The PDK used here is IHP SG13G2 with a modified .lib file: the timing, capacitance and power values were changed, while the .lef, .gds and wire RC files are unchanged. All results below are for the modified .lib, and differ from what the original PDK gives.

`config.mk`:
```
export PLATFORM = ihp-sg13g2
export DESIGN_NAME = perm_write_ctrl
export DESIGN_NICKNAME = d
export VERILOG_FILES = /design/src/rtl/perm_pkg.sv /design/src/rtl/perm_key_table.sv /design/src/rtl/perm_write_ctrl.sv
export SDC_FILE = /design/constraint.sdc
export NUM_CORES = 1
export LEC_CHECK = 0
export BUFFER_PORTS_ARGS = -buffer_cell sg13g2_buf_4
export CORE_MARGIN = 20
export CORE_UTILIZATION = 52
export DETAILED_ROUTE_END_ITERATION = 10
export GPL_ROUTABILITY_DRIVEN = 1
export GPL_TIMING_DRIVEN = 0
export LIB_FILES = /design/modified/sg13g2_stdcell_typ_1p20V_25C.lib
export PLACE_DENSITY = 0.76
export SLEW_MARGIN = 10
export SYNTH_ARGS = -nofsm -noshare
export SYNTH_HDL_FRONTEND = slang
export SYNTH_HIERARCHICAL = 1
export SYNTH_SLANG_ARGS = --single-unit
export TNS_END_PERCENT = 100
```
`constraint.sdc`:
```
create_clock -name clk -period 3.5 [get_ports clk]
set_input_delay 0.35 -clock clk [delete_from_list [all_inputs] [get_ports clk]]
set_output_delay 0.35 -clock clk [all_outputs]
set_load 0.02 [all_outputs]
```
`src/rtl/perm_pkg.sv`:
```
// Shared definitions for the permission write controller: FSM state
// encoding and response codes.
package perm_pkg;

  localparam logic [2:0] ST_IDLE  = 3'd0;
  localparam logic [2:0] ST_CHECK = 3'd1;
  localparam logic [2:0] ST_APPLY = 3'd2;
  localparam logic [2:0] ST_RESP  = 3'd3;
  localparam logic [2:0] ST_LOCK  = 3'd4;

  localparam logic RSP_OK     = 1'b1;
  localparam logic RSP_REJECT = 1'b0;

endpackage

```
`src/rtl/perm_key_table.sv`:
```
// Owner-key register file: one write port, one combinational read port,
// async reset to zero. Writes to ids at or beyond NUM_OBJ are dropped.
module perm_key_table #(
  parameter int NUM_OBJ = 16,
  parameter int ID_W    = 4,
  parameter int KEY_W   = 8
) (
  input  logic             clk,
  input  logic             reset,
  input  logic             wr,
  input  logic [ID_W-1:0]  wr_id,
  input  logic [KEY_W-1:0] wr_data,
  input  logic [ID_W-1:0]  rd_id,
  output logic [KEY_W-1:0] rd_data
);

  logic [KEY_W-1:0] mem [NUM_OBJ];

  always_ff @(posedge clk or posedge reset) begin
    if (reset) begin
      for (int i = 0; i < NUM_OBJ; i++) mem[i] <= '0;
    end else begin
      for (int i = 0; i < NUM_OBJ; i++) begin
        if (wr && (wr_id == ID_W'(i))) mem[i] <= wr_data;
      end
    end
  end

  // Out-of-range ids read as zero; the controller rejects them anyway.
  always_comb begin
    rd_data = '0;
    for (int i = 0; i < NUM_OBJ; i++) begin
      if (rd_id == ID_W'(i)) rd_data = mem[i];
    end
  end

endmodule

```
`src/rtl/perm_write_ctrl.sv`:
```
// Permission write controller: key-checked grant/revoke requests become
// single-cycle set/reset pulses, with lockout after repeated key failures.
module perm_write_ctrl
  import perm_pkg::*;
#(
  parameter int NUM_OBJ     = 16,
  parameter int ID_W        = 4,
  parameter int KEY_W       = 8,
  parameter int MAX_FAILS   = 3,
  parameter int LOCK_CYCLES = 64
) (
  input  logic               clk,
  input  logic               reset,
  input  logic               req_valid,
  output logic               req_ready,
  input  logic [ID_W-1:0]    req_id,
  input  logic               req_grant,
  input  logic [KEY_W-1:0]   req_key,
  input  logic               key_wr,
  input  logic [ID_W-1:0]    key_wr_id,
  input  logic [KEY_W-1:0]   key_wr_data,
  output logic [NUM_OBJ-1:0] perm_set,
  output logic [NUM_OBJ-1:0] perm_reset,
  output logic [NUM_OBJ-1:0] perm_shadow,
  output logic               rsp_valid,
  output logic               rsp_ok,
  input  logic               rsp_ready,
  output logic               locked
);

  // Handshakes: a request transfers on a rising edge where req_valid and
  // req_ready are both high; a response transfers where rsp_valid and
  // rsp_ready are both high. rsp_valid/rsp_ok hold until that transfer.

  localparam int FAIL_W = $clog2(MAX_FAILS + 1);
  localparam int LOCK_W = $clog2(LOCK_CYCLES + 1);

  logic [2:0]         state;
  logic [ID_W-1:0]    id_q;
  logic               grant_q;
  logic [KEY_W-1:0]   key_q;
  logic [FAIL_W-1:0]  fail_cnt;
  logic [LOCK_W-1:0]  lock_cnt;
  logic               rsp_ok_q;
  logic [NUM_OBJ-1:0] shadow_q;
  logic [KEY_W-1:0]   tbl_key;
  logic [NUM_OBJ-1:0] id_onehot;
  logic               id_ok;
  logic               check_pass;

  perm_key_table #(
    .NUM_OBJ (NUM_OBJ),
    .ID_W    (ID_W),
    .KEY_W   (KEY_W)
  ) u_key_table (
    .clk     (clk),
    .reset   (reset),
    .wr      (key_wr),
    .wr_id   (key_wr_id),
    .wr_data (key_wr_data),
    .rd_id   (id_q),
    .rd_data (tbl_key)
  );

  // An all-zero decode doubles as the out-of-range flag.
  always_comb begin
    id_onehot = '0;
    for (int i = 0; i < NUM_OBJ; i++) begin
      if (id_q == ID_W'(i)) id_onehot[i] = 1'b1;
    end
  end

  assign id_ok      = |id_onehot;
  assign check_pass = id_ok && (key_q == tbl_key);

  always_ff @(posedge clk or posedge reset) begin
    if (reset) begin
      state    <= ST_IDLE;
      id_q     <= '0;
      grant_q  <= 1'b0;
      key_q    <= '0;
      fail_cnt <= '0;
      lock_cnt <= '0;
      rsp_ok_q <= 1'b0;
      shadow_q <= '0;
    end else begin
      case (state)
        ST_IDLE: begin
          if (req_valid) begin
            id_q    <= req_id;
            grant_q <= req_grant;
            key_q   <= req_key;
            state   <= ST_CHECK;
          end
        end
        ST_CHECK: begin
          if (check_pass) begin
            state <= ST_APPLY;
          end else begin
            if (fail_cnt != FAIL_W'(MAX_FAILS)) fail_cnt <= fail_cnt + 1'b1;
            rsp_ok_q <= RSP_REJECT;
            state    <= ST_RESP;
          end
        end
        ST_APPLY: begin
          shadow_q <= grant_q ? (shadow_q | id_onehot) : (shadow_q & ~id_onehot);
          fail_cnt <= '0;
          rsp_ok_q <= RSP_OK;
          state    <= ST_RESP;
        end
        ST_RESP: begin
          if (rsp_ready) begin
            rsp_ok_q <= 1'b0;
            state    <= (fail_cnt == FAIL_W'(MAX_FAILS)) ? ST_LOCK : ST_IDLE;
          end
        end
        ST_LOCK: begin
          if (lock_cnt == LOCK_W'(LOCK_CYCLES - 1)) begin
            lock_cnt <= '0;
            fail_cnt <= '0;
            state    <= ST_IDLE;
          end else begin
            lock_cnt <= lock_cnt + 1'b1;
          end
        end
        default: state <= ST_IDLE;
      endcase
    end
  end

  // Pulses decode straight from state so reset kills them immediately.
  assign req_ready   = (state == ST_IDLE) && !reset;
  assign perm_set    = ((state == ST_APPLY) && grant_q)  ? id_onehot : '0;
  assign perm_reset  = ((state == ST_APPLY) && !grant_q) ? id_onehot : '0;
  assign perm_shadow = shadow_q;
  assign rsp_valid   = (state == ST_RESP);
  assign rsp_ok      = rsp_ok_q;
  assign locked      = (state == ST_LOCK);

endmodule
```
`ihp-sg13g2_excerpts/config.mk`:
```
# Some lines of ihp-sg13g2/config.mk
# The design's config.mk overrides what is set with ?=.
export DONT_USE_CELLS += \
sg13g2_lgcp_1 \
sg13g2_sighold \
sg13g2_slgcp_1 \
sg13g2_dfrbp_2
export MIN_ROUTING_LAYER    ?= Metal2
export MAX_ROUTING_LAYER    ?= Metal5
```
`ihp-sg13g2_excerpts/tech.lef`:
```
# Some lines of ihp-sg13g2/lef/sg13g2_tech.lef
LAYER Metal1
  TYPE ROUTING ;
  DIRECTION HORIZONTAL ;
  PITCH 0.42 ;
  WIDTH 0.16 ;
END Metal1
LAYER Metal2
  TYPE ROUTING ;
  DIRECTION VERTICAL ;
  PITCH 0.48 ;
  WIDTH 0.20 ;
END Metal2
LAYER Metal3
  TYPE ROUTING ;
  DIRECTION HORIZONTAL ;
  PITCH 0.42 ;
  WIDTH 0.20 ;
END Metal3
LAYER Metal4
  TYPE ROUTING ;
  DIRECTION VERTICAL ;
  PITCH 0.48 ;
  WIDTH 0.20 ;
END Metal4
LAYER Metal5
  TYPE ROUTING ;
  DIRECTION HORIZONTAL ;
  PITCH 0.42 ;
  WIDTH 0.20 ;
END Metal5
# Some lines of ihp-sg13g2/lef/sg13g2_stdcell.lef
SITE CoreSite
  CLASS CORE ;
  SIZE 0.48 BY 3.78 ;
END CoreSite
```
`ihp-sg13g2_excerpts/setRC.tcl`:
```
# Some lines of ihp-sg13g2/setRC.tcl
# kohm/um and pF/um, for estimates until the routed wires are extracted.
set_layer_rc -layer Metal2 -resistance 2.53519E-03 -capacitance 1.69121E-04
set_layer_rc -layer Metal3 -resistance 1.54329E-03 -capacitance 1.82832E-04
set_layer_rc -layer Metal4 -resistance 6.31424E-04 -capacitance 1.66454E-04
set_layer_rc -layer Metal5 -resistance 6.84051E-04 -capacitance 8.57431E-05
set_wire_rc -signal -resistance 2.07259E-03 -capacitance 1.73072E-04
set_wire_rc -clock -resistance 2.48603E-03 -capacitance 1.44812E-04
```
`ihp-sg13g2_excerpts/modified/cells.lib`:
```
/* modified .lib: these are not the original PDK's values */
/* An excerpt, not the whole library; the values are the modified ones that the flow read. It holds,
   for a selection of cell families, the type with the most instances after synthesis (run 1). Some
   cells of the worst setup path after synthesis (run 1) are included. Delay tables are given for
   some arcs of that path, cut to the rows and columns near its slews and loads. Of an arc's
   conditions, only those that set its delay on the path are kept. Further tables are examples, with
   their first few index points only. Everything else is left out. */
/* /design/modified/sg13g2_stdcell_typ_1p20V_25C.lib (modified) */
library (sg13g2_stdcell_typ_1p20V_25C) {
  delay_model : table_lookup;
  capacitive_load_unit (1,pf);
  leakage_power_unit : "1pW";
  time_unit : "1ns";
  voltage_unit : "1V";
  nom_voltage : 1.2;
  power_lut_template (POWER_7x7ds1) {
    variable_1 : input_transition_time;
    variable_2 : total_output_net_capacitance;
  }
  lu_table_template (TIMING_DELAY_7x7ds1) {
    variable_1 : input_net_transition;
    variable_2 : total_output_net_capacitance;
  }
  power_lut_template (passive_POWER_7x1ds1) {
    variable_1 : input_transition_time;
  }
  cell (sg13g2_a21o_1) {
    area : 12.7008;
    cell_leakage_power : 99.7265;
    pin (X) {
      direction : "output";
      function : "((A1*A2)+B1)";
    }
    pin (A1) {
      direction : "input";
      capacitance : 0.00192948;
      rise_capacitance : 0.00192409;
      fall_capacitance : 0.00193488;
    }
    pin (A2) {
      direction : "input";
      capacitance : 0.00199321;
      rise_capacitance : 0.00202449;
      fall_capacitance : 0.00196193;
    }
    pin (B1) {
      direction : "input";
      capacitance : 0.00186846;
      rise_capacitance : 0.00191413;
      fall_capacitance : 0.00182279;
    }
  }
  cell (sg13g2_a221oi_1) {
    area : 14.5152;
    pin (Y) {
      direction : "output";
      function : "!((A1*A2)+(B1*B2)+C1)";
      timing () {
        related_pin : "B2";
        timing_sense : negative_unate;
        timing_type : combinational;
        when : "(A1 * !A2 * B1 * !C1)";
        cell_rise (TIMING_DELAY_7x7ds1) {
          index_1 ("0.0186, 0.0966, 0.174");
          index_2 ("0.001, 0.0234");
          values ( \
            "0.139537, 0.39897", \
            "0.177147, 0.438867", \
            "0.204736, 0.473643" \
          );
        }
      }
    }
    pin (A1) {
      direction : "input";
      capacitance : 0.00210625;
      rise_capacitance : 0.00208829;
      fall_capacitance : 0.00212421;
    }
    pin (A2) {
      direction : "input";
      capacitance : 0.00213175;
      rise_capacitance : 0.00216604;
      fall_capacitance : 0.00209747;
    }
    pin (B1) {
      direction : "input";
      capacitance : 0.00207642;
      rise_capacitance : 0.00207051;
      fall_capacitance : 0.00208232;
    }
    pin (B2) {
      direction : "input";
      capacitance : 0.00214462;
      rise_capacitance : 0.00219053;
      fall_capacitance : 0.00209872;
    }
    pin (C1) {
      direction : "input";
      capacitance : 0.00202769;
      rise_capacitance : 0.00208269;
      fall_capacitance : 0.00197269;
    }
  }
  cell (sg13g2_and2_1) {
    area : 9.072;
    cell_leakage_power : 101.831;
    pin (X) {
      direction : "output";
      function : "(A*B)";
      timing () {
        related_pin : "A";
        timing_sense : positive_unate;
        timing_type : combinational;
        cell_rise (TIMING_DELAY_7x7ds1) {
          index_1 ("0.0186, 0.0966, 0.174");
          index_2 ("0.001, 0.0234");
          values ( \
            "0.0543639, 0.110767", \
            "0.0807595, 0.137961", \
            "0.098081, 0.15596" \
          );
        }
      }
    }
    pin (A) {
      direction : "input";
      capacitance : 0.0022883;
      rise_capacitance : 0.00228993;
      fall_capacitance : 0.00228667;
    }
    pin (B) {
      direction : "input";
      capacitance : 0.00228251;
      rise_capacitance : 0.00233055;
      fall_capacitance : 0.00223447;
    }
  }
  cell (sg13g2_buf_1) {
    area : 7.2576;
    cell_leakage_power : 93.7694;
    pin (X) {
      direction : "output";
      function : "A";
    }
    pin (A) {
      direction : "input";
      capacitance : 0.00194652;
      rise_capacitance : 0.00197175;
      fall_capacitance : 0.00192128;
    }
  }
  cell (sg13g2_buf_16) {
    area : 45.36;
    pin (X) {
      direction : "output";
      function : "A";
      timing () {
        related_pin : "A";
        timing_sense : positive_unate;
        timing_type : combinational;
        cell_rise (TIMING_DELAY_7x7ds1) {
          index_1 ("0.0186, 0.0966, 0.174");
          index_2 ("0.001, 0.3744");
          values ( \
            "0.0638053, 0.148134", \
            "0.106715, 0.192405", \
            "0.13455, 0.222537" \
          );
        }
      }
    }
    pin (A) {
      direction : "input";
      capacitance : 0.0146629;
      rise_capacitance : 0.0149088;
      fall_capacitance : 0.014417;
    }
  }
  cell (sg13g2_dfrbpq_1) {
    area : 48.9888;
    cell_leakage_power : 449.254;
    pin (Q) {
      direction : "output";
      function : "IQ";
      timing () {
        related_pin : "CLK";
        timing_sense : non_unate;
        timing_type : rising_edge;
        cell_rise (TIMING_DELAY_7x7ds1) {
          index_1 ("0.0186, 0.0966");
          index_2 ("0.0234, 0.039, 0.0648");
          values ( \
            "0.259221, 0.3099, 0.393988", \
            "0.303851, 0.354667, 0.438336" \
          );
        }
      }
    }
    pin (CLK) {
      direction : "input";
      capacitance : 0.00265889;
      rise_capacitance : 0.00285058;
      fall_capacitance : 0.00243526;
      internal_power () {
        rise_power (passive_POWER_7x1ds1) {
          index_1 ("0.0186, 0.0966, 0.174");
          values ( \
            "0.0164597, 0.0158841, 0.0159235" \
          );
        }
      }
    }
    pin (D) {
      direction : "input";
      capacitance : 0.00136284;
      rise_capacitance : 0.00135315;
      fall_capacitance : 0.00137253;
    }
    pin (RESET_B) {
      direction : "input";
      capacitance : 0.00488319;
      rise_capacitance : 0.00489273;
      fall_capacitance : 0.00487524;
    }
    ff (IQ,IQN) {
      clear : "RESET_B'";
      clocked_on : "CLK";
      next_state : "D";
    }
  }
  cell (sg13g2_inv_1) {
    area : 5.4432;
    cell_leakage_power : 51.6626;
    pin (Y) {
      direction : "output";
      function : "!(A)";
      timing () {
        related_pin : "A";
        timing_sense : negative_unate;
        timing_type : combinational;
        cell_rise (TIMING_DELAY_7x7ds1) {
          index_1 ("0.0186, 0.0966");
          index_2 ("0.001, 0.0234");
          values ( \
            "0.0257059, 0.106121", \
            "0.0497917, 0.159224" \
          );
        }
      }
    }
    pin (A) {
      direction : "input";
      capacitance : 0.00295347;
      rise_capacitance : 0.00300678;
      fall_capacitance : 0.00290018;
    }
  }
  cell (sg13g2_mux2_1) {
    area : 18.144;
    cell_leakage_power : 248.802;
    pin (X) {
      direction : "output";
      function : "(!S*A0)+(S*A1)";
      timing () {
        related_pin : "S";
        timing_sense : negative_unate;
        timing_type : combinational;
        when : "(A0 * !A1)";
        cell_fall (TIMING_DELAY_7x7ds1) {
          index_1 ("0.0186, 0.0966, 0.174");
          index_2 ("0.001, 0.0234");
          values ( \
            "0.119202, 0.176028", \
            "0.147913, 0.204677", \
            "0.166209, 0.222872" \
          );
        }
      }
      internal_power () {
        related_pin : "S";
        rise_power (POWER_7x7ds1) {
          index_1 ("0.0186, 0.0966");
          index_2 ("0.001, 0.0234");
          values ( \
            "0.0108921, 0.0113488", \
            "0.0107825, 0.0112161" \
          );
        }
      }
    }
    pin (A0) {
      direction : "input";
      capacitance : 0.0025303;
      rise_capacitance : 0.00256894;
      fall_capacitance : 0.00249165;
    }
    pin (A1) {
      direction : "input";
      capacitance : 0.002625;
      rise_capacitance : 0.00266348;
      fall_capacitance : 0.00258651;
    }
    pin (S) {
      direction : "input";
      capacitance : 0.00459578;
      rise_capacitance : 0.0046379;
      fall_capacitance : 0.00455367;
    }
  }
  cell (sg13g2_nand2_1) {
    area : 7.2576;
    cell_leakage_power : 55.247;
    pin (Y) {
      direction : "output";
      function : "!(A*B)";
    }
    pin (A) {
      direction : "input";
      capacitance : 0.00222217;
      rise_capacitance : 0.00225428;
      fall_capacitance : 0.00219005;
    }
    pin (B) {
      direction : "input";
      capacitance : 0.00229315;
      rise_capacitance : 0.00238394;
      fall_capacitance : 0.00220235;
    }
  }
  cell (sg13g2_nand2b_1) {
    area : 9.072;
    pin (Y) {
      direction : "output";
      function : "!(!A_N*B)";
      timing () {
        related_pin : "B";
        timing_sense : negative_unate;
        timing_type : combinational;
        cell_rise (TIMING_DELAY_7x7ds1) {
          index_1 ("0.0186, 0.0966, 0.174");
          index_2 ("0.001, 0.0234, 0.039");
          values ( \
            "0.0306033, 0.10587, 0.156676", \
            "0.0612369, 0.156579, 0.208647", \
            "0.0774226, 0.19712, 0.254999" \
          );
        }
      }
    }
    pin (A_N) {
      direction : "input";
      capacitance : 0.00172648;
      rise_capacitance : 0.00174952;
      fall_capacitance : 0.00170344;
    }
    pin (B) {
      direction : "input";
      capacitance : 0.00232953;
      rise_capacitance : 0.00242066;
      fall_capacitance : 0.00223842;
    }
  }
  cell (sg13g2_nor2_1) {
    area : 7.2576;
    cell_leakage_power : 101.167;
    pin (Y) {
      direction : "output";
      function : "!(A+B)";
      internal_power () {
        related_pin : "B";
        rise_power (POWER_7x7ds1) {
          index_1 ("0.0186, 0.0966");
          index_2 ("0.001, 0.0234, 0.039");
          values ( \
            "0.00283408, 0.00336417, 0.00336735", \
            "0.00272824, 0.0030428, 0.00308786" \
          );
        }
      }
    }
    pin (A) {
      direction : "input";
      capacitance : 0.00206766;
      rise_capacitance : 0.00204828;
      fall_capacitance : 0.00208704;
    }
    pin (B) {
      direction : "input";
      capacitance : 0.00198496;
      rise_capacitance : 0.00203508;
      fall_capacitance : 0.00193483;
    }
  }
  cell (sg13g2_nor4_1) {
    area : 10.8864;
    pin (Y) {
      direction : "output";
      function : "!(A+B+C+D)";
      timing () {
        related_pin : "A";
        timing_sense : negative_unate;
        timing_type : combinational;
        cell_rise (TIMING_DELAY_7x7ds1) {
          index_1 ("0.0186, 0.0966, 0.174");
          index_2 ("0.001, 0.0234");
          values ( \
            "0.081109, 0.267821", \
            "0.0988127, 0.286071", \
            "0.110608, 0.299587" \
          );
        }
      }
    }
    pin (A) {
      direction : "input";
      capacitance : 0.00203099;
      rise_capacitance : 0.00200763;
      fall_capacitance : 0.00205434;
    }
    pin (B) {
      direction : "input";
      capacitance : 0.00204204;
      rise_capacitance : 0.00203583;
      fall_capacitance : 0.00204824;
    }
    pin (C) {
      direction : "input";
      capacitance : 0.00202118;
      rise_capacitance : 0.0020306;
      fall_capacitance : 0.00201177;
    }
    pin (D) {
      direction : "input";
      capacitance : 0.00192616;
      rise_capacitance : 0.00198863;
      fall_capacitance : 0.0018637;
    }
  }
  cell (sg13g2_o21ai_1) {
    area : 9.072;
    cell_leakage_power : 100.046;
    pin (Y) {
      direction : "output";
      function : "!((A1+A2)*B1)";
      timing () {
        related_pin : "A1";
        timing_sense : negative_unate;
        timing_type : combinational;
        cell_rise (TIMING_DELAY_7x7ds1) {
          index_1 ("0.0186, 0.0966");
          index_2 ("0.001, 0.0234");
          values ( \
            "0.0655047, 0.219154", \
            "0.0934413, 0.250911" \
          );
        }
      }
    }
    pin (A1) {
      direction : "input";
      capacitance : 0.0030344;
      rise_capacitance : 0.00311776;
      fall_capacitance : 0.00295103;
    }
    pin (A2) {
      direction : "input";
      capacitance : 0.00300654;
      rise_capacitance : 0.00317479;
      fall_capacitance : 0.00283829;
    }
    pin (B1) {
      direction : "input";
      capacitance : 0.00288867;
      rise_capacitance : 0.00296966;
      fall_capacitance : 0.00280768;
    }
  }
  cell (sg13g2_or3_1) {
    area : 12.7008;
    cell_leakage_power : 102.415;
    pin (X) {
      direction : "output";
      function : "(A+B+C)";
      timing () {
        related_pin : "A";
        timing_sense : positive_unate;
        timing_type : combinational;
        cell_rise (TIMING_DELAY_7x7ds1) {
          index_1 ("0.0186, 0.0966");
          index_2 ("0.001, 0.0234, 0.039");
          values ( \
            "0.0723032, 0.148061, 0.197016", \
            "0.118095, 0.194294, 0.243205" \
          );
        }
      }
    }
    pin (A) {
      direction : "input";
      capacitance : 0.00179002;
      rise_capacitance : 0.00179732;
      fall_capacitance : 0.00178273;
    }
    pin (B) {
      direction : "input";
      capacitance : 0.00174406;
      rise_capacitance : 0.00176942;
      fall_capacitance : 0.00171871;
    }
    pin (C) {
      direction : "input";
      capacitance : 0.00165813;
      rise_capacitance : 0.00172458;
      fall_capacitance : 0.00159168;
    }
  }
  cell (sg13g2_xor2_1) {
    area : 14.5152;
    cell_leakage_power : 173.728;
    pin (X) {
      direction : "output";
      function : "(A^B)";
      timing () {
        related_pin : "B";
        timing_sense : positive_unate;
        timing_type : combinational;
        when : "!A";
        cell_fall (TIMING_DELAY_7x7ds1) {
          index_1 ("0.0966, 0.174, 0.3294");
          index_2 ("0.001, 0.0234");
          values ( \
            "0.136857, 0.212931", \
            "0.162788, 0.240777", \
            "0.199552, 0.281347" \
          );
        }
      }
    }
    pin (A) {
      direction : "input";
      capacitance : 0.00413659;
      rise_capacitance : 0.00418583;
      fall_capacitance : 0.00408735;
    }
    pin (B) {
      direction : "input";
      capacitance : 0.00369764;
      rise_capacitance : 0.00375607;
      fall_capacitance : 0.0036392;
    }
  }
}
```
The following results are with the modified .lib, not the original.
Cells and area after synthesis (run 1), for the excerpt's cell types
{"cell_type": "dfrbpq_1", "n": 170, "area_um2": 8328.1}
{"cell_type": "mux2_1", "n": 167, "area_um2": 3030.0}
{"cell_type": "nor2_1", "n": 48, "area_um2": 348.4}
{"cell_type": "nand2_1", "n": 26, "area_um2": 188.7}
{"cell_type": "buf_1", "n": 24, "area_um2": 174.2}
{"cell_type": "a21o_1", "n": 23, "area_um2": 292.1}
{"cell_type": "nand2b_1", "n": 19, "area_um2": 172.4}
{"cell_type": "a221oi_1", "n": 16, "area_um2": 232.2}
{"cell_type": "and2_1", "n": 13, "area_um2": 117.9}
{"cell_type": "xor2_1", "n": 11, "area_um2": 159.7}
{"cell_type": "inv_1", "n": 9, "area_um2": 49.0}
{"cell_type": "or3_1", "n": 5, "area_um2": 63.5}
{"cell_type": "o21ai_1", "n": 5, "area_um2": 45.4}
{"cell_type": "buf_16", "n": 4, "area_um2": 181.4}
{"cell_type": "nor4_1", "n": 4, "area_um2": 43.5}
{"cell_type": "types not in the excerpt (23)", "n": 172, "area_um2": 2053.3}
{"cell_type": "all cells", "n": 716, "area_um2": 15479.8}

Worst setup path after synthesis (run 1), arc by arc
OpenSTA, ideal clock, no wires.
{"block": "synth_path_start", "kind": "reg-to-reg", "launch_clock_arrival_ns": 0.0000}
{"cell_type": "dfrbpq_1", "pins": "CLK -> Q", "edge_in_out": "rise -> rise", "input_transition_ns": 0.0000, "output_load_pF": 0.0297, "cell_delay_ns": 0.2690}
{"cell_type": "buf_16", "pins": "A -> X", "edge_in_out": "rise -> rise", "input_transition_ns": 0.1502, "output_load_pF": 0.0385, "cell_delay_ns": 0.1348}
{"cell_type": "buf_16", "pins": "A -> X", "edge_in_out": "rise -> rise", "input_transition_ns": 0.0339, "output_load_pF": 0.0342, "cell_delay_ns": 0.0797}
{"cell_type": "buf_8", "pins": "A -> X", "edge_in_out": "rise -> rise", "input_transition_ns": 0.0264, "output_load_pF": 0.0287, "cell_delay_ns": 0.0804}
{"cell_type": "mux2_1", "pins": "S -> X", "edge_in_out": "rise -> fall", "input_transition_ns": 0.0320, "output_load_pF": 0.0021, "cell_delay_ns": 0.1269}
{"cell_type": "a221oi_1", "pins": "B2 -> Y", "edge_in_out": "fall -> rise", "input_transition_ns": 0.0283, "output_load_pF": 0.0024, "cell_delay_ns": 0.1607}
{"cell_type": "nand4_1", "pins": "C -> Y", "edge_in_out": "rise -> fall", "input_transition_ns": 0.1307, "output_load_pF": 0.0036, "cell_delay_ns": 0.1575}
{"cell_type": "xor2_1", "pins": "B -> X", "edge_in_out": "fall -> fall", "input_transition_ns": 0.1011, "output_load_pF": 0.0020, "cell_delay_ns": 0.1420}
{"cell_type": "nor4_1", "pins": "A -> Y", "edge_in_out": "fall -> rise", "input_transition_ns": 0.0592, "output_load_pF": 0.0072, "cell_delay_ns": 0.1420}
{"cell_type": "nand4_1", "pins": "C -> Y", "edge_in_out": "rise -> fall", "input_transition_ns": 0.1284, "output_load_pF": 0.0022, "cell_delay_ns": 0.1433}
{"cell_type": "nand2b_1", "pins": "B -> Y", "edge_in_out": "fall -> rise", "input_transition_ns": 0.0843, "output_load_pF": 0.0078, "cell_delay_ns": 0.0842}
{"cell_type": "mux2_1", "pins": "S -> X", "edge_in_out": "rise -> fall", "input_transition_ns": 0.0674, "output_load_pF": 0.0014, "cell_delay_ns": 0.1381}
{"block": "synth_path_end", "t_arrival_ns": 1.6586, "required_ns": 3.3593, "path_slack_ns": 1.7007}

The following results are with the modified .lib, not the original.
==> results of run 1 <==
[metrics by stage]
step                power, W  cell area [um^2]  worst slack [ps]  hold WS (ps)
floorplan            0.00660             15500               212           280
global placement     0.00719             16500              -723           291
detailed placement   0.00730             16900               725           295
CTS                  0.00947             18500               713           114
global route         0.00975             18500               519          98.5
finish               0.00951             18500               683           135
[cells by family (layout without fill, tap and decap cells)]
logic type	Yosys count	count (layout)	synth area share, %
flip-flops	170	170	53.8
AND/OR/NAND/NOR	216	216	13.2
XOR/XNOR	15	15	1.41
AO/OA/AOI/OAI	70	70	5.40
buffers and inverters	74	263	5.66
multiplexers	171	171	20.6
[state kept, by name (all words and copies together) (netlist names)]
register / cells
grant_q: 1
u_key_table/mem: 128
rsp_ok: 1
key_q: 8
fail_cnt: 2
id_q: 4
lock_cnt: 7
perm_shadow: 16
state: 3
[per-layer routing]
layer	up-vias	track usage (%)	part of all wire, %	wire, um
Metal4	10	0.789	5.6	2000
Metal5	-	0	0.12	43
Metal3	301	17.3	47	16700
Metal1	3059	-	-	-
Metal2	3212	25.2	48	17000
[worst max path at each step]
stage,to,from,cells after the start
3_3_place_gp,u_key_table/mem[14],reset,2
5_1_grt,fail_cnt[0],id_q[3],13
6_report,fail_cnt[0],id_q[3],13
3_5_place_dp,fail_cnt[0],id_q[3],13
4_1_cts,fail_cnt[0],id_q[3],13
2_1_floorplan,u_key_table/mem[0],reset,1
[worst reg2reg max path, stage by stage (launching register included)]
cell             delay (ps)
sg13g2_dfrbpq_1         310
sg13g2_buf_16           150
sg13g2_buf_16            80
sg13g2_buf_1            270
sg13g2_buf_8            190
sg13g2_buf_1            260
sg13g2_mux2_1           200
sg13g2_a221oi_1         170
sg13g2_nand4_1          310
sg13g2_xor2_1           210
sg13g2_nor4_2           140
sg13g2_nand4_1          150
sg13g2_nand2b_1         100
sg13g2_mux2_1           140
[final cells by class]
cell class | instances | area share [%]
sequential | 170 | 45.0
multi-input combinational | 472 | 33.9
clock buffer | 49 | 8.13
timing repair buffer | 130 | 7.89
buffer | 63 | 4.39
inverter | 11 | 0.343
clock inverter | 10 | 0.294
[cell usage in the layout (no fill, tap or decap), types with 3 or more instances in the layout]
cell type        instances
sg13g2_nor4_2            4
sg13g2_buf_16           20
sg13g2_mux4_1            4
sg13g2_nand3_1          19
sg13g2_nand2b_1         19
sg13g2_or2_1             4
sg13g2_buf_2            21
sg13g2_nor2_2            3
sg13g2_a21o_1           23
sg13g2_buf_4            78
sg13g2_nand3b_1          8
sg13g2_nand2_1          26
sg13g2_or3_1             5
sg13g2_xnor2_1           4
sg13g2_nor4_1            4
sg13g2_and3_1           12
sg13g2_inv_1            19
sg13g2_a22oi_1          17
sg13g2_xor2_1           11
sg13g2_buf_8            40
sg13g2_buf_1            83
sg13g2_dfrbpq_1        170
sg13g2_o21ai_1           5
sg13g2_nor2b_1          24
sg13g2_nor2_1           48
sg13g2_nor3_1            8
sg13g2_mux2_1          167
sg13g2_a21oi_1           9
sg13g2_a221oi_1         16
sg13g2_nand4_1          12
sg13g2_and2_1           13
[power by group through the flow]
stage | Clock (W) | Combinational, W | Sequential (W)
2_1_floorplan | 0 | 0.00142 | 0.00518
3_3_place_gp | 0 | 0.00199 | 0.00520
3_5_place_dp | 0 | 0.00212 | 0.00518
4_1_cts | 0.00218 | 0.00215 | 0.00514
5_1_grt | 0.00227 | 0.00230 | 0.00518
6_report | 0.00218 | 0.00218 | 0.00515
==> report_table.html, run 1 <==
<table>
<tr><th>Metric</th><th>Value</th></tr>
<tr><th colspan="2">STA</th></tr>
<tr><td>Worst slew margin</td><td>82.0%</td></tr>
<tr><td>Worst clock skew</td><td>approximately 8.8 ps</td></tr>
<tr><td>Period utilization</td><td>about four fifths</td></tr>
<tr><td>Number of endpoints failing setup at the final stage</td><td>0</td></tr>
<tr><td>Final hold vios</td><td>0</td></tr>
<tr><td>Pins over their fanout limit</td><td>1</td></tr>
<tr><td>RSZ-0062 raised after global routing</td><td>false</td></tr>
<tr><td>Transition time at the pin with the least slew margin</td><td>~450 ps</td></tr>
<tr><td>Achievable frequency</td><td>~350 MHz</td></tr>
<tr><td>Max Slew Vio Count</td><td>0</td></tr>
<tr><td>Final-layout setup total negative slack</td><td>0 ps</td></tr>
<tr><td>Post-route minimum period</td><td>~2800 ps</td></tr>
<tr><th colspan="2">Global routing</th></tr>
<tr><td>Number of global-route vias before repair</td><td>approximately 6800</td></tr>
<tr><td>Total congestion overflow after global routing</td><td>0</td></tr>
<tr><td>Antenna violations before repair</td><td>0</td></tr>
<tr><td>Global-route wire length before repair</td><td>53000 um</td></tr>
<tr><td>Largest net degree at the start of global routing</td><td>17</td></tr>
<tr><td>Gr usage total</td><td>10.6%</td></tr>
<tr><th colspan="2">Detailed routing</th></tr>
<tr><td>Total via count after detailed routing</td><td>roughly 6600</td></tr>
<tr><td>Detailed-routing iteration count for the pre-antenna-repair pass</td><td>5</td></tr>
<tr><td>Total length of routed wires</td><td>roughly 36000 um</td></tr>
<tr><td>Routed wire per std cell</td><td>39.5 um</td></tr>
<tr><td>Count of routing violations after the opening detailed-route iteration</td><td>approximately 450</td></tr>
<tr><td>Residual antenna-violating net count after detailed routing</td><td>0</td></tr>
<tr><td>Vias per cell</td><td>approximately 7.3</td></tr>
<tr><td>Residual DRC count</td><td>0</td></tr>
<tr><th colspan="2">Critical path</th></tr>
<tr><td>Worst stage delay on the critical path</td><td>a little over 300 ps</td></tr>
<tr><td>Worst path buffer plus inverter count</td><td>5</td></tr>
<tr><td>Cell chain of the critical path</td><td>buf_16 -&gt; buf_16 -&gt; buf_1 -&gt; buf_8 -&gt; buf_1 -&gt; mux2_1 -&gt; a221oi_1 -&gt; nand4_1 -&gt; xor2_1 -&gt; nor4_2 -&gt; nand4_1 -&gt; nand2b_1 -&gt; mux2_1</td></tr>
<tr><td>Slack of the worst reg-to-reg path</td><td>about 680 ps</td></tr>
<tr><td>Worst path top cell family by delay</td><td>buffers and inverters</td></tr>
<tr><td>Maximum fanout count along the critical path</td><td>8</td></tr>
<tr><td>Endpoint class of the critical path</td><td>register</td></tr>
<tr><td>Number of cell instances on the worst register-to-register path</td><td>13</td></tr>
<tr><td>Source of the worst register-to-register timing path</td><td>id_q[3]</td></tr>
<tr><td>Signal arrival time at the worst endpoint</td><td>3090 ps</td></tr>
<tr><td>Worst Path Required</td><td>roughly 3800 ps</td></tr>
<tr><td>Worst Setup Start Kind</td><td>register</td></tr>
<tr><td>Critical path class</td><td>reg2reg</td></tr>
<tr><td>Reg2Reg Capture Point</td><td>fail_cnt[0]</td></tr>
<tr><td>Slowest CP cell</td><td>sg13g2_dfrbpq_1</td></tr>
<tr><th colspan="2">Clock tree</th></tr>
<tr><td>H-tree depth reported by CTS</td><td>5</td></tr>
<tr><td>Number of buffers between clock root and the deepest sink</td><td>3</td></tr>
<tr><td>TritonCTS clock tree</td><td>done</td></tr>
<tr><td>CTS clk-pin slew, worst paths</td><td>around 30 ps</td></tr>
<tr><td>Number of CTS-inserted buffers</td><td>49</td></tr>
<tr><td>CTS hold repair buffers</td><td>0</td></tr>
<tr><td>Clock insertion delay at the later pin of the skew report</td><td>just over 400 ps</td></tr>
<tr><td>CTS resizes</td><td>0</td></tr>
<tr><td>Sink Count</td><td>170</td></tr>
<tr><td>Root Buffer</td><td>sg13g2_buf_8</td></tr>
<tr><td>Setup fix buffers added after clock tree synthesis</td><td>0</td></tr>
<tr><th colspan="2">Synthesis</th></tr>
<tr><td>Gate count after technology mapping</td><td>just over 700</td></tr>
<tr><td>Top-area cell type share of the netlist area</td><td>between 50 and 60%</td></tr>
<tr><td>Most common cell in the synthesized netlist</td><td>sg13g2_dfrbpq_1</td></tr>
<tr><td>Post-synth net total</td><td>746</td></tr>
<tr><td>Most used DFF post-synth</td><td>sg13g2_dfrbpq_1</td></tr>
<tr><td>Top cells by count, synth</td><td>sg13g2_dfrbpq_1 (170), sg13g2_mux2_1 (167), sg13g2_nor2_1 (48)</td></tr>
<tr><td>Syn avg cell area</td><td>21.6 um^2</td></tr>
<tr><td>Warnings from Yosys</td><td>4</td></tr>
<tr><td>Post-synth top area cell</td><td>sg13g2_dfrbpq_1</td></tr>
<tr><td>Number of distinct library cells after synthesis</td><td>38</td></tr>
<tr><td>Cell area after technology mapping</td><td>between 15000 and 20000 um^2</td></tr>
<tr><td>Sequential area share after synthesis</td><td>53.8%</td></tr>
<tr><td>Synth area leaders</td><td>sg13g2_dfrbpq_1 (54%), sg13g2_mux2_1 (20%), sg13g2_nor2_1 (2.3%), sg13g2_a21o_1 (1.9%), sg13g2_a221oi_1 (1.5%)</td></tr>
<tr><td>Number of synthesized register bits</td><td>170</td></tr>
<tr><th colspan="2">Final layout</th></tr>
<tr><td>Layout net count</td><td>927</td></tr>
<tr><td>Area of the multi-input gates</td><td>6280 um^2</td></tr>
<tr><td>FF+latch area</td><td>between 8000 and 9000 um^2</td></tr>
<tr><td>Layout cell share with drive strength beyond 1</td><td>between 10% and 20%</td></tr>
<tr><td>Final-layout fill cell count</td><td>~1300</td></tr>
<tr><td>Synthesis-to-layout area growth</td><td>19.5%</td></tr>
<tr><td># diodes</td><td>0</td></tr>
<tr><td>Final core area utilization</td><td>64.5%</td></tr>
<tr><td>Final non-filler cell total</td><td>between 900 and 1000</td></tr>
<tr><th colspan="2">Floorplanning</th></tr>
<tr><td>Y dimension of the die</td><td>213 um</td></tr>
<tr><td>X dimension of the die</td><td>~210 um</td></tr>
<tr><td>Number of primary I/O pins</td><td>82</td></tr>
<tr><td>Initial standard-cell utilization of the core</td><td>between 50 and 60%</td></tr>
<tr><td>Inserted tap cell count</td><td>0</td></tr>
<tr><td>Count of standard-cell rows</td><td>44</td></tr>
<tr><td>Die Outline Area</td><td>~45000 um^2</td></tr>
<tr><td>Floorplan Core Area</td><td>28700 um^2</td></tr>
<tr><th colspan="2">Worst hold path</th></tr>
<tr><td>Number of cells on the worst hold path</td><td>2</td></tr>
<tr><td>End point of the most critical hold path</td><td>id_q[0]</td></tr>
<tr><td>Worst min-delay path category</td><td>in2reg</td></tr>
<tr><td>Startpoint of the most critical hold path</td><td>req_id[0]</td></tr>
<tr><th colspan="2">Pwr</th></tr>
<tr><td>Fraction of power consumed by sequential logic</td><td>between 50% and 60%</td></tr>
<tr><td>Power density relative to cell area</td><td>a little over 500 nW/um^2</td></tr>
<tr><td>Switching pwr</td><td>around 0.0018 W</td></tr>
<tr><td>Peak supply drop</td><td>3.99 mV</td></tr>
<tr><td>Logic gate share of total power</td><td>between 20% and 30%</td></tr>
<tr><td>Internal power</td><td>0.00773 W</td></tr>
<tr><td>Clk pwr share</td><td>a little under a quarter</td></tr>
<tr><td>Switching part of the total</td><td>18.7%</td></tr>
<tr><td>Lkg Pwr</td><td>between 600 and 700 nW</td></tr>
<tr><th colspan="2">Outcome</th></tr>
<tr><td>Status</td><td>complete, but fails checks</td></tr>
<tr><td>Failing checks</td><td>max-fanout violations</td></tr>
<tr><th colspan="2">Place</th></tr>
<tr><td>Detailed Place HPWL</td><td>~26000 um</td></tr>
<tr><td>Global placer's final weighted congestion</td><td>0.553</td></tr>
<tr><td>Number of cells after detailed placement</td><td>approximately 850</td></tr>
<tr><td>Count of buffers from port buffering</td><td>slightly above 70</td></tr>
<tr><th colspan="2">Job</th></tr>
<tr><td>Maximum Capacitance Violations</td><td>0</td></tr>
</table>
Power figures use the tool's default switching activity.
==> run 2, diff against run 1 <==
==> constraint.sdc (replaced) <==
create_clock -name clk -period 2.5 [get_ports clk]
set_input_delay 0.25 -clock clk [delete_from_list [all_inputs] [get_ports clk]]
set_output_delay 0.25 -clock clk [all_outputs]
set_load 0.02 [all_outputs]
The following results are with the modified .lib, not the original.
==> report_table.html, run 2 (synthesis gave the netlist of run 1 again) <==
<table>
<tr><th>Metric</th><th>Value</th></tr>
<tr><th colspan="2">Floorplanning</th></tr>
<tr><td>Y dimension of the die</td><td>~210 um</td></tr>
<tr><td>X dimension of the die</td><td>approximately 210 um</td></tr>
<tr><td>Initial standard-cell utilization of the core</td><td>between 50 and 60%</td></tr>
<tr><td>Count of standard-cell rows</td><td>44</td></tr>
<tr><td>Inserted tap cell count</td><td>0</td></tr>
<tr><td>Die Outline Area</td><td>around 45000 um^2</td></tr>
<tr><td>Number of primary I/O pins</td><td>approximately 80</td></tr>
<tr><td>Floorplan Core Area</td><td>28700 um^2</td></tr>
<tr><th colspan="2">Final layout</th></tr>
<tr><td>Final Instance Area</td><td>between 15000 and 20000 um^2</td></tr>
<tr><td>Flip-flop count of the largest register, all copies and words added</td><td>around 130</td></tr>
<tr><td>Layout net count</td><td>932</td></tr>
<tr><td>FF+latch area</td><td>around 8300 um^2</td></tr>
<tr><td>Largest Register</td><td>u_key_table/mem</td></tr>
<tr><td>Layout cell share with drive strength beyond 1</td><td>about a fifth</td></tr>
<tr><td>Final non-filler cell total</td><td>910</td></tr>
<tr><td>Final-layout fill cell count</td><td>roughly 1200</td></tr>
<tr><td># diodes</td><td>0</td></tr>
<tr><td>Final core area utilization</td><td>between 60% and 70%</td></tr>
<tr><td>Commonest cells after routing, fill and taps aside</td><td>sg13g2_dfrbpq_1 (168), sg13g2_mux2_1 (167), sg13g2_buf_4 (86)</td></tr>
<tr><td>Area of the multi-input gates</td><td>around 6300 um^2</td></tr>
<tr><td>Synthesis-to-layout area growth</td><td>20.6%</td></tr>
<tr><td>Most common cell after layout, fill and taps aside</td><td>sg13g2_dfrbpq_1</td></tr>
<tr><th colspan="2">STA</th></tr>
<tr><td>Transition time at the pin with the least slew margin</td><td>about 420 ps</td></tr>
<tr><td>Final hold vios</td><td>0</td></tr>
<tr><td>Max Slew Vio Count</td><td>0</td></tr>
<tr><td>Worst slew margin</td><td>a little over four fifths</td></tr>
<tr><td>Worst clock skew</td><td>6.81 ps</td></tr>
<tr><td>Achievable frequency</td><td>432 MHz</td></tr>
<tr><td>Number of endpoints failing setup at the final stage</td><td>0</td></tr>
<tr><td>Fin Hold WS</td><td>roughly 34 ps</td></tr>
<tr><td>RSZ-0062 raised after global routing</td><td>false</td></tr>
<tr><td>Post-route minimum period</td><td>between 2000 and 2500 ps</td></tr>
<tr><td>Period utilization</td><td>92.5%</td></tr>
<tr><td>Pins over their fanout limit</td><td>1</td></tr>
<tr><th colspan="2">Detailed routing</th></tr>
<tr><td>Count of routing violations after the opening detailed-route iteration</td><td>~480</td></tr>
<tr><td>Total length of routed wires</td><td>between 30000 and 40000 um</td></tr>
<tr><td>Vias per cell</td><td>7.15</td></tr>
<tr><td>Detailed-routing iteration count for the pre-antenna-repair pass</td><td>5</td></tr>
<tr><td>Total via count after detailed routing</td><td>6506</td></tr>
<tr><td>Routed wire per std cell</td><td>about 39 um</td></tr>
<tr><td>Residual DRC count</td><td>0</td></tr>
<tr><td>Residual antenna-violating net count after detailed routing</td><td>0</td></tr>
<tr><th colspan="2">Pwr</th></tr>
<tr><td>Fraction of power consumed by sequential logic</td><td>53.7%</td></tr>
<tr><td>Switching pwr</td><td>about 0.0025 W</td></tr>
<tr><td>Peak supply drop</td><td>between 9 and 10 mV</td></tr>
<tr><td>Clk pwr share</td><td>a little under a quarter</td></tr>
<tr><td>Switching part of the total</td><td>between 10% and 20%</td></tr>
<tr><td>Total design power</td><td>0.0134 W</td></tr>
<tr><td>Logic gate share of total power</td><td>23.7%</td></tr>
<tr><td>Lkg Pwr</td><td>approximately 650 nW</td></tr>
<tr><td>Power density relative to cell area</td><td>between 700 and 800 nW/um^2</td></tr>
<tr><td>Internal power</td><td>approximately 0.011 W</td></tr>
<tr><th colspan="2">Outcome</th></tr>
<tr><td>Failing checks</td><td>max-fanout violations</td></tr>
<tr><td>Status</td><td>complete, but fails checks</td></tr>
<tr><th colspan="2">Global routing</th></tr>
<tr><td>Largest net degree at the start of global routing</td><td>17</td></tr>
<tr><td>Global-route wire length before repair</td><td>51800 um</td></tr>
<tr><td>Total congestion overflow after global routing</td><td>0</td></tr>
<tr><td>Gr usage total</td><td>between 10 and 15%</td></tr>
<tr><td>Number of global-route vias before repair</td><td>about 6800</td></tr>
<tr><td>Antenna violations before repair</td><td>0</td></tr>
<tr><th colspan="2">Place</th></tr>
<tr><td>Global placer's final weighted congestion</td><td>roughly 0.55</td></tr>
<tr><td>Post-Place Cell Area</td><td>16900 um^2</td></tr>
<tr><td>Count of buffers from port buffering</td><td>between 70 and 80</td></tr>
<tr><td>Detailed Place HPWL</td><td>around 25000 um</td></tr>
<tr><td>Number of cells after detailed placement</td><td>between 800 and 900</td></tr>
<tr><th colspan="2">Worst hold path</th></tr>
<tr><td>Worst min-delay path category</td><td>in2reg</td></tr>
<tr><th colspan="2">Clock tree</th></tr>
<tr><td>Number of CTS-inserted buffers</td><td>between 40 and 50</td></tr>
<tr><td>TritonCTS clock tree</td><td>done</td></tr>
<tr><td>Number of buffers between clock root and the deepest sink</td><td>3</td></tr>
<tr><td>Root Buffer</td><td>sg13g2_buf_8</td></tr>
<tr><td>H-tree depth reported by CTS</td><td>5</td></tr>
<tr><td>CTS clk-pin slew, worst paths</td><td>around 30 ps</td></tr>
<tr><td>Clock insertion delay at the later pin of the skew report</td><td>between 400 and 500 ps</td></tr>
<tr><td>Sink Count</td><td>between 150 and 200</td></tr>
<tr><th colspan="2">Critical path</th></tr>
<tr><td>Maximum fanout count along the critical path</td><td>8</td></tr>
<tr><td>Critical path class</td><td>reg2reg</td></tr>
<tr><td>Worst Path Required</td><td>2770 ps</td></tr>
<tr><td>Endpoint class of the critical path</td><td>register</td></tr>
<tr><td>Worst Setup Start Kind</td><td>register</td></tr>
<tr><td>Signal arrival time at the worst endpoint</td><td>between 2000 and 3000 ps</td></tr>
<tr><th colspan="2">Job</th></tr>
<tr><td>Maximum Capacitance Violations</td><td>0</td></tr>
</table>
run 2: cell count changes in the layout (fill, tap and decap cells not counted), sizes merged:
cell	change
dlygate4sd3	+1
buf	+4
run 2: final cells by class:
| class | count | area share, % |
|---|---|---|
| inverter | 11 | 0.350 |
| timing repair buffer | 135 | 8.66 |
| sequential | 170 | 44.6 |
| clock buffer | 49 | 8.06 |
| multi-input combinational | 472 | 33.7 |
| buffer | 63 | 4.35 |
| clock inverter | 10 | 0.292 |
run 2: final timing paths:
check / depth (start not counted) / end / from / slack [ps]
worst max-delay path: 13 / fail_cnt[0] / id_q[0] / 190
worst min-delay path: 2 / key_q[0] / req_key[0] / 30
worst max register to register: 13 / fail_cnt[0] / id_q[0] / 190
worst min register to register: 1 / lock_cnt[6] / lock_cnt[6] / 310
max in group asynchronous: 7 / u_key_table/mem[56] / reset / 1130
min in group asynchronous: 3 / key_q[0] / reset / 380
run 2: what timing repair did:
action / CTS / global route
setup endpoints to repair: 4 / 4
pin swaps: 4 / 15
hold endpoints to repair: 0 / 1
gates resized for setup: 12 / 19
hold buffers: 0 / 1
setup buffers: 0 / 4
run 2: per-stage QoR:
stage                     TNS, ps  worst slack (ps)
after detailed placement     -891              -291
after global placement          0              71.5
after global routing            0              15.7
after floorplan                 0               628
after CTS                       0              9.88
final                           0               187
run 2: power groups by stage:
stage	Sequential [W]	Combinational (W)	Clock, W
2_1_floorplan	0.00723	0.00199	0
3_3_place_gp	0.00725	0.00278	0
3_5_place_dp	0.00725	0.00296	0
4_1_cts	0.00721	0.00302	0.00305
5_1_grt	0.00725	0.00335	0.00317
6_report	0.00721	0.00318	0.00304
run 2: per-layer routing:
| layer | routed length (um) | global-route usage (%) | part of all wire [%] |
|---|---|---|---|
| Metal4 | 1610 | 0.503 | 4.6 |
| Metal2 | 16900 | 24.5 | 48 |
| Metal3 | 16500 | 17.1 | 47 |
| Metal5 | 23 | 0 | 0.066 |
run 2: critical path, cell delays in order (launching register included):
cell,delay [ps]
sg13g2_dfrbpq_1,220
sg13g2_buf_4,140
sg13g2_buf_8,100
sg13g2_buf_4,120
sg13g2_buf_2,130
sg13g2_buf_8,120
sg13g2_mux4_1,130
sg13g2_a221oi_1,220
sg13g2_nand3_1,300
sg13g2_xor2_1,200
sg13g2_nor4_2,120
sg13g2_nand4_1,150
sg13g2_nand2b_1,100
sg13g2_mux2_1,140
==> run 3, diff against run 2 <==
--- a/config.mk
+++ b/config.mk
@@ -5,6 +5,7 @@
 export SDC_FILE = /design/constraint.sdc
 export NUM_CORES = 1
 export LEC_CHECK = 0
+export ABC_AREA = 1
 export BUFFER_PORTS_ARGS = -buffer_cell sg13g2_buf_4
 export CORE_MARGIN = 20
 export CORE_UTILIZATION = 52
The following results are with the modified .lib, not the original.
==> report_table.html, run 3 <==
<table>
<tr><th>Metric</th><th>Value</th></tr>
<tr><th colspan="2">Outcome</th></tr>
<tr><td>Status</td><td>complete, but fails checks</td></tr>
<tr><td>Failing checks</td><td>max-fanout violations</td></tr>
<tr><th colspan="2">Place</th></tr>
<tr><td>Global placer's final weighted congestion</td><td>~0.50</td></tr>
<tr><td>Detailed Place HPWL</td><td>30900 um</td></tr>
<tr><td>Number of cells after detailed placement</td><td>between 1000 and 1500</td></tr>
<tr><td>Count of buffers from port buffering</td><td>73</td></tr>
<tr><td>Post-Place Cell Area</td><td>18200 um^2</td></tr>
<tr><th colspan="2">Detailed routing</th></tr>
<tr><td>Metal2 routed wirelength after detailed routing</td><td>about 20000 um</td></tr>
<tr><td>Residual antenna-violating net count after detailed routing</td><td>0</td></tr>
<tr><td>Routed wire per std cell</td><td>approximately 29 um</td></tr>
<tr><td>Residual DRC count</td><td>0</td></tr>
<tr><td>Detailed-routing iteration count for the pre-antenna-repair pass</td><td>5</td></tr>
<tr><td>Amount of wire on Metal4 after detailed routing</td><td>between 2000 and 3000 um</td></tr>
<tr><td>WL Metal3</td><td>approximately 17000 um</td></tr>
<tr><td>Total via count after detailed routing</td><td>~8300</td></tr>
<tr><td>Vias per cell</td><td>a little over 6</td></tr>
<tr><td>Total length of routed wires</td><td>around 40000 um</td></tr>
<tr><td>Count of routing violations after the opening detailed-route iteration</td><td>between 500 and 600</td></tr>
<tr><th colspan="2">Critical path</th></tr>
<tr><td>Signal arrival time at the worst endpoint</td><td>~2400 ps</td></tr>
<tr><td>Worst Setup Start Kind</td><td>register</td></tr>
<tr><td>Slowest CP cell</td><td>sg13g2_dfrbpq_1</td></tr>
<tr><td>Worst path buffer plus inverter count</td><td>4</td></tr>
<tr><td>Worst stage delay on the critical path</td><td>approximately 220 ps</td></tr>
<tr><td>Worst path top cell family by delay</td><td>simple AND/OR/NAND/NOR gates</td></tr>
<tr><td>Most common cell on crit path</td><td>sg13g2_nor2_1</td></tr>
<tr><td>Maximum fanout count along the critical path</td><td>8</td></tr>
<tr><td>Number of cell instances on the worst register-to-register path</td><td>18</td></tr>
<tr><td>Logic depth of the worst path, buffers included</td><td>18</td></tr>
<tr><td>Cell chain of the critical path</td><td>buf_1 -&gt; inv_1 -&gt; nand2_2 -&gt; buf_2 -&gt; buf_1 -&gt; nor3_1 -&gt; nor2_1 -&gt; nand2_1 -&gt; nor2_1 -&gt; nand2_1 -&gt; nor2_1 -&gt; nor2_1 -&gt; nor2_1 -&gt; nand2_1 -&gt; nor3_1 -&gt; nor2_1 -&gt; nor2_1 -&gt; nor2_1</td></tr>
<tr><td>Endpoint class of the critical path</td><td>register</td></tr>
<tr><td>Worst Path Required</td><td>roughly 2800 ps</td></tr>
<tr><td>Critical path class</td><td>reg2reg</td></tr>
<tr><th colspan="2">Final layout</th></tr>
<tr><td>Layout net count</td><td>~1400</td></tr>
<tr><td>Most common cell after layout, fill and taps aside</td><td>sg13g2_nor2_1</td></tr>
<tr><td>Final Instance Area</td><td>between 15000 and 20000 um^2</td></tr>
<tr><td>Final-layout fill cell count</td><td>roughly 1500</td></tr>
<tr><td>Largest Register</td><td>u_key_table/mem</td></tr>
<tr><td>Final non-filler cell total</td><td>approximately 1400</td></tr>
<tr><td>Commonest cells after routing, fill and taps aside</td><td>sg13g2_nor2_1 (221), sg13g2_nand2_1 (185), sg13g2_dfrbpq_1 (170)</td></tr>
<tr><td>Synthesis-to-layout area growth</td><td>19.4%</td></tr>
<tr><td>Flip-flop count of the largest register, all copies and words added</td><td>128</td></tr>
<tr><td># diodes</td><td>0</td></tr>
<tr><td>Layout cell share with drive strength beyond 1</td><td>between 10% and 20%</td></tr>
<tr><th colspan="2">Synthesis</th></tr>
<tr><td>Most used DFF post-synth</td><td>sg13g2_dfrbpq_1</td></tr>
<tr><td>Top-area cell type share of the netlist area</td><td>around half</td></tr>
<tr><td>Warnings from Yosys</td><td>4</td></tr>
<tr><td>Synth area leaders</td><td>sg13g2_dfrbpq_1 (50%), sg13g2_nor2_1 (9.7%), sg13g2_nand2_1 (8.1%), sg13g2_o21ai_1 (6.3%), sg13g2_nor3_1 (6.0%)</td></tr>
<tr><td>Number of synthesized register bits</td><td>170</td></tr>
<tr><td>Gate count after technology mapping</td><td>around 1100</td></tr>
<tr><td>Post-synth top area cell</td><td>sg13g2_dfrbpq_1</td></tr>
<tr><td>Number of distinct library cells after synthesis</td><td>29</td></tr>
<tr><td>Top cells by count, synth</td><td>sg13g2_nor2_1 (221), sg13g2_nand2_1 (185), sg13g2_dfrbpq_1 (170)</td></tr>
<tr><td>Sequential area share after synthesis</td><td>about half</td></tr>
<tr><td>Cell area after technology mapping</td><td>16600 um^2</td></tr>
<tr><td>Most common cell in the synthesized netlist</td><td>sg13g2_nor2_1</td></tr>
<tr><td>Syn avg cell area</td><td>14.5 um^2</td></tr>
<tr><td>Post-synth net total</td><td>roughly 1200</td></tr>
<tr><th colspan="2">STA</th></tr>
<tr><td>Post-route minimum period</td><td>between 2000 and 2500 ps</td></tr>
<tr><td>Transition time at the pin with the least slew margin</td><td>between 300 and 400 ps</td></tr>
<tr><td>Max Slew Vio Count</td><td>0</td></tr>
<tr><td>Achievable frequency</td><td>between 400 and 500 MHz</td></tr>
<tr><td>RSZ-0062 raised after global routing</td><td>false</td></tr>
<tr><td>Number of endpoints failing setup at the final stage</td><td>0</td></tr>
<tr><td>Final hold vios</td><td>0</td></tr>
<tr><td>Worst slew margin</td><td>86.5%</td></tr>
<tr><td>Pins over their fanout limit</td><td>1</td></tr>
<tr><td>Period utilization</td><td>approximately 84%</td></tr>
<tr><td>Worst clock skew</td><td>approximately 6.6 ps</td></tr>
<tr><th colspan="2">Pwr</th></tr>
<tr><td>Peak supply drop</td><td>approximately 15 mV</td></tr>
<tr><td>Power density relative to cell area</td><td>around 650 nW/um^2</td></tr>
<tr><td>Lkg Pwr</td><td>between 600 and 700 nW</td></tr>
<tr><td>Total design power</td><td>between 0.01 and 0.015 W</td></tr>
<tr><th colspan="2">Floorplanning</th></tr>
<tr><td>Die Outline Area</td><td>roughly 48000 um^2</td></tr>
<tr><td>Y dimension of the die</td><td>219 um</td></tr>
<tr><td>Number of primary I/O pins</td><td>82</td></tr>
<tr><td>Inserted tap cell count</td><td>0</td></tr>
<tr><td>X dimension of the die</td><td>219 um</td></tr>
<tr><td>Count of standard-cell rows</td><td>between 40 and 50</td></tr>
<tr><td>Floorplan Core Area</td><td>31000 um^2</td></tr>
<tr><td>Initial standard-cell utilization of the core</td><td>a little over half</td></tr>
<tr><th colspan="2">Clock tree</th></tr>
<tr><td>CTS hold repair buffers</td><td>0</td></tr>
<tr><td>Clock insertion delay at the later pin of the skew report</td><td>between 400 and 500 ps</td></tr>
<tr><td>Sink Count</td><td>170</td></tr>
<tr><td>Setup fix buffers added after clock tree synthesis</td><td>0</td></tr>
<tr><td>CTS clk-pin slew, worst paths</td><td>~30 ps</td></tr>
<tr><td>Number of buffers between clock root and the deepest sink</td><td>3</td></tr>
<tr><td>CTS resizes</td><td>0</td></tr>
<tr><td>Root Buffer</td><td>sg13g2_buf_8</td></tr>
<tr><td>TritonCTS clock tree</td><td>done</td></tr>
<tr><td>Number of CTS-inserted buffers</td><td>between 40 and 50</td></tr>
<tr><td>H-tree depth reported by CTS</td><td>5</td></tr>
<tr><th colspan="2">Global routing</th></tr>
<tr><td>Gr usage total</td><td>between 10 and 15%</td></tr>
<tr><td>Global-route wire length before repair</td><td>between 50000 and 60000 um</td></tr>
<tr><td>Total congestion overflow after global routing</td><td>0</td></tr>
<tr><td>Largest net degree at the start of global routing</td><td>17</td></tr>
<tr><td>Number of global-route vias before repair</td><td>roughly 8000</td></tr>
<tr><td>Antenna violations before repair</td><td>0</td></tr>
<tr><th colspan="2">Job</th></tr>
<tr><td>Maximum Capacitance Violations</td><td>0</td></tr>
<tr><th colspan="2">Worst hold path</th></tr>
<tr><td>Number of cells on the worst hold path</td><td>2</td></tr>
<tr><td>Worst min-delay path category</td><td>in2reg</td></tr>
</table>
==> run 3: logic make-up (layout without fill, tap and decap cells) <==
group                  after synthesis  after routing  share of synthesized area, %
buffers and inverters              233            443                          12.3
flip-flops                         170            170                          50.3
AO/OA/AOI/OAI                      151            151                          8.45
AND/OR/NAND/NOR                    576            576                          27.7
multiplexers                         9              9                         0.985
XOR/XNOR                             4              4                         0.350
==> run 3: worst register-to-register path, delay by kind of cell, from the launching register on <==
family        cells  stage delay [ps]
simple gates     14             1070
buf+inv           4              680
flops             1              220
==> run 3: area by class of cell <==
| class | count | area [um^2] | share of cell area [%] |
|---|---|---|---|
| plain buffers | 69 | 1130 | 5.71 |
| inverters | 164 | 909 | 4.59 |
| clock inverters | 10 | 54.4 | 0.275 |
| repair buffers | 151 | 1650 | 8.35 |
| flip-flops and latches | 170 | 8330 | 42.1 |
| multi-input cells | 740 | 6210 | 31.4 |
| clock buffers | 49 | 1500 | 7.60 |
==> run 3: stage by stage <==
stage / TNS [ps] / setup slack [ps] / util (%) / hold slack [ps]
6_report: 0 / 396 / 63.9 / 37.8
5_1_grt: 0 / 199 / 63.9 / 1.58
4_1_cts: 0 / 438 / 63.7 / 3.72
3_5_place_dp: 0 / 450 / 58.7 / 296
3_3_place_gp: -1410 / -28.1 / 56.9 / 289
2_1_floorplan: 0 / 628 / - / 287
==> run 3: power by group <==
part	switching, W	internal (W)	total [W]
registers	0.000192	0.00695	0.00714
logic	0.00151	0.00120	0.00271
clock network	0.000854	0.00220	0.00305
total	0.00255	0.0103	0.0129
==> run 3: layer usage <==
| layer | part of all wire, % | GRT usage, % | vias to the layer above |
|---|---|---|---|
| Metal3 | 43 | 17.1 | 373 |
| Metal2 | 50 | 28.2 | 3846 |
| Metal5 | 0.54 | 0.138 | - |
| Metal1 | - | - | 4108 |
| Metal4 | 6.8 | 0.258 | 20 |
==> run 3: path summary, 6_finish.rpt <==
check | start | end | slack [ps]
worst max-delay path | id_q[2] | fail_cnt[1] | 400
min in group asynchronous | reset | perm_shadow[5] | 340
max in group asynchronous | reset | u_key_table/mem[64] | 910
worst max register to register | id_q[2] | fail_cnt[1] | 400
worst min-delay path | req_key[0] | key_q[0] | 40
worst min register to register | rsp_ok | rsp_ok | 300
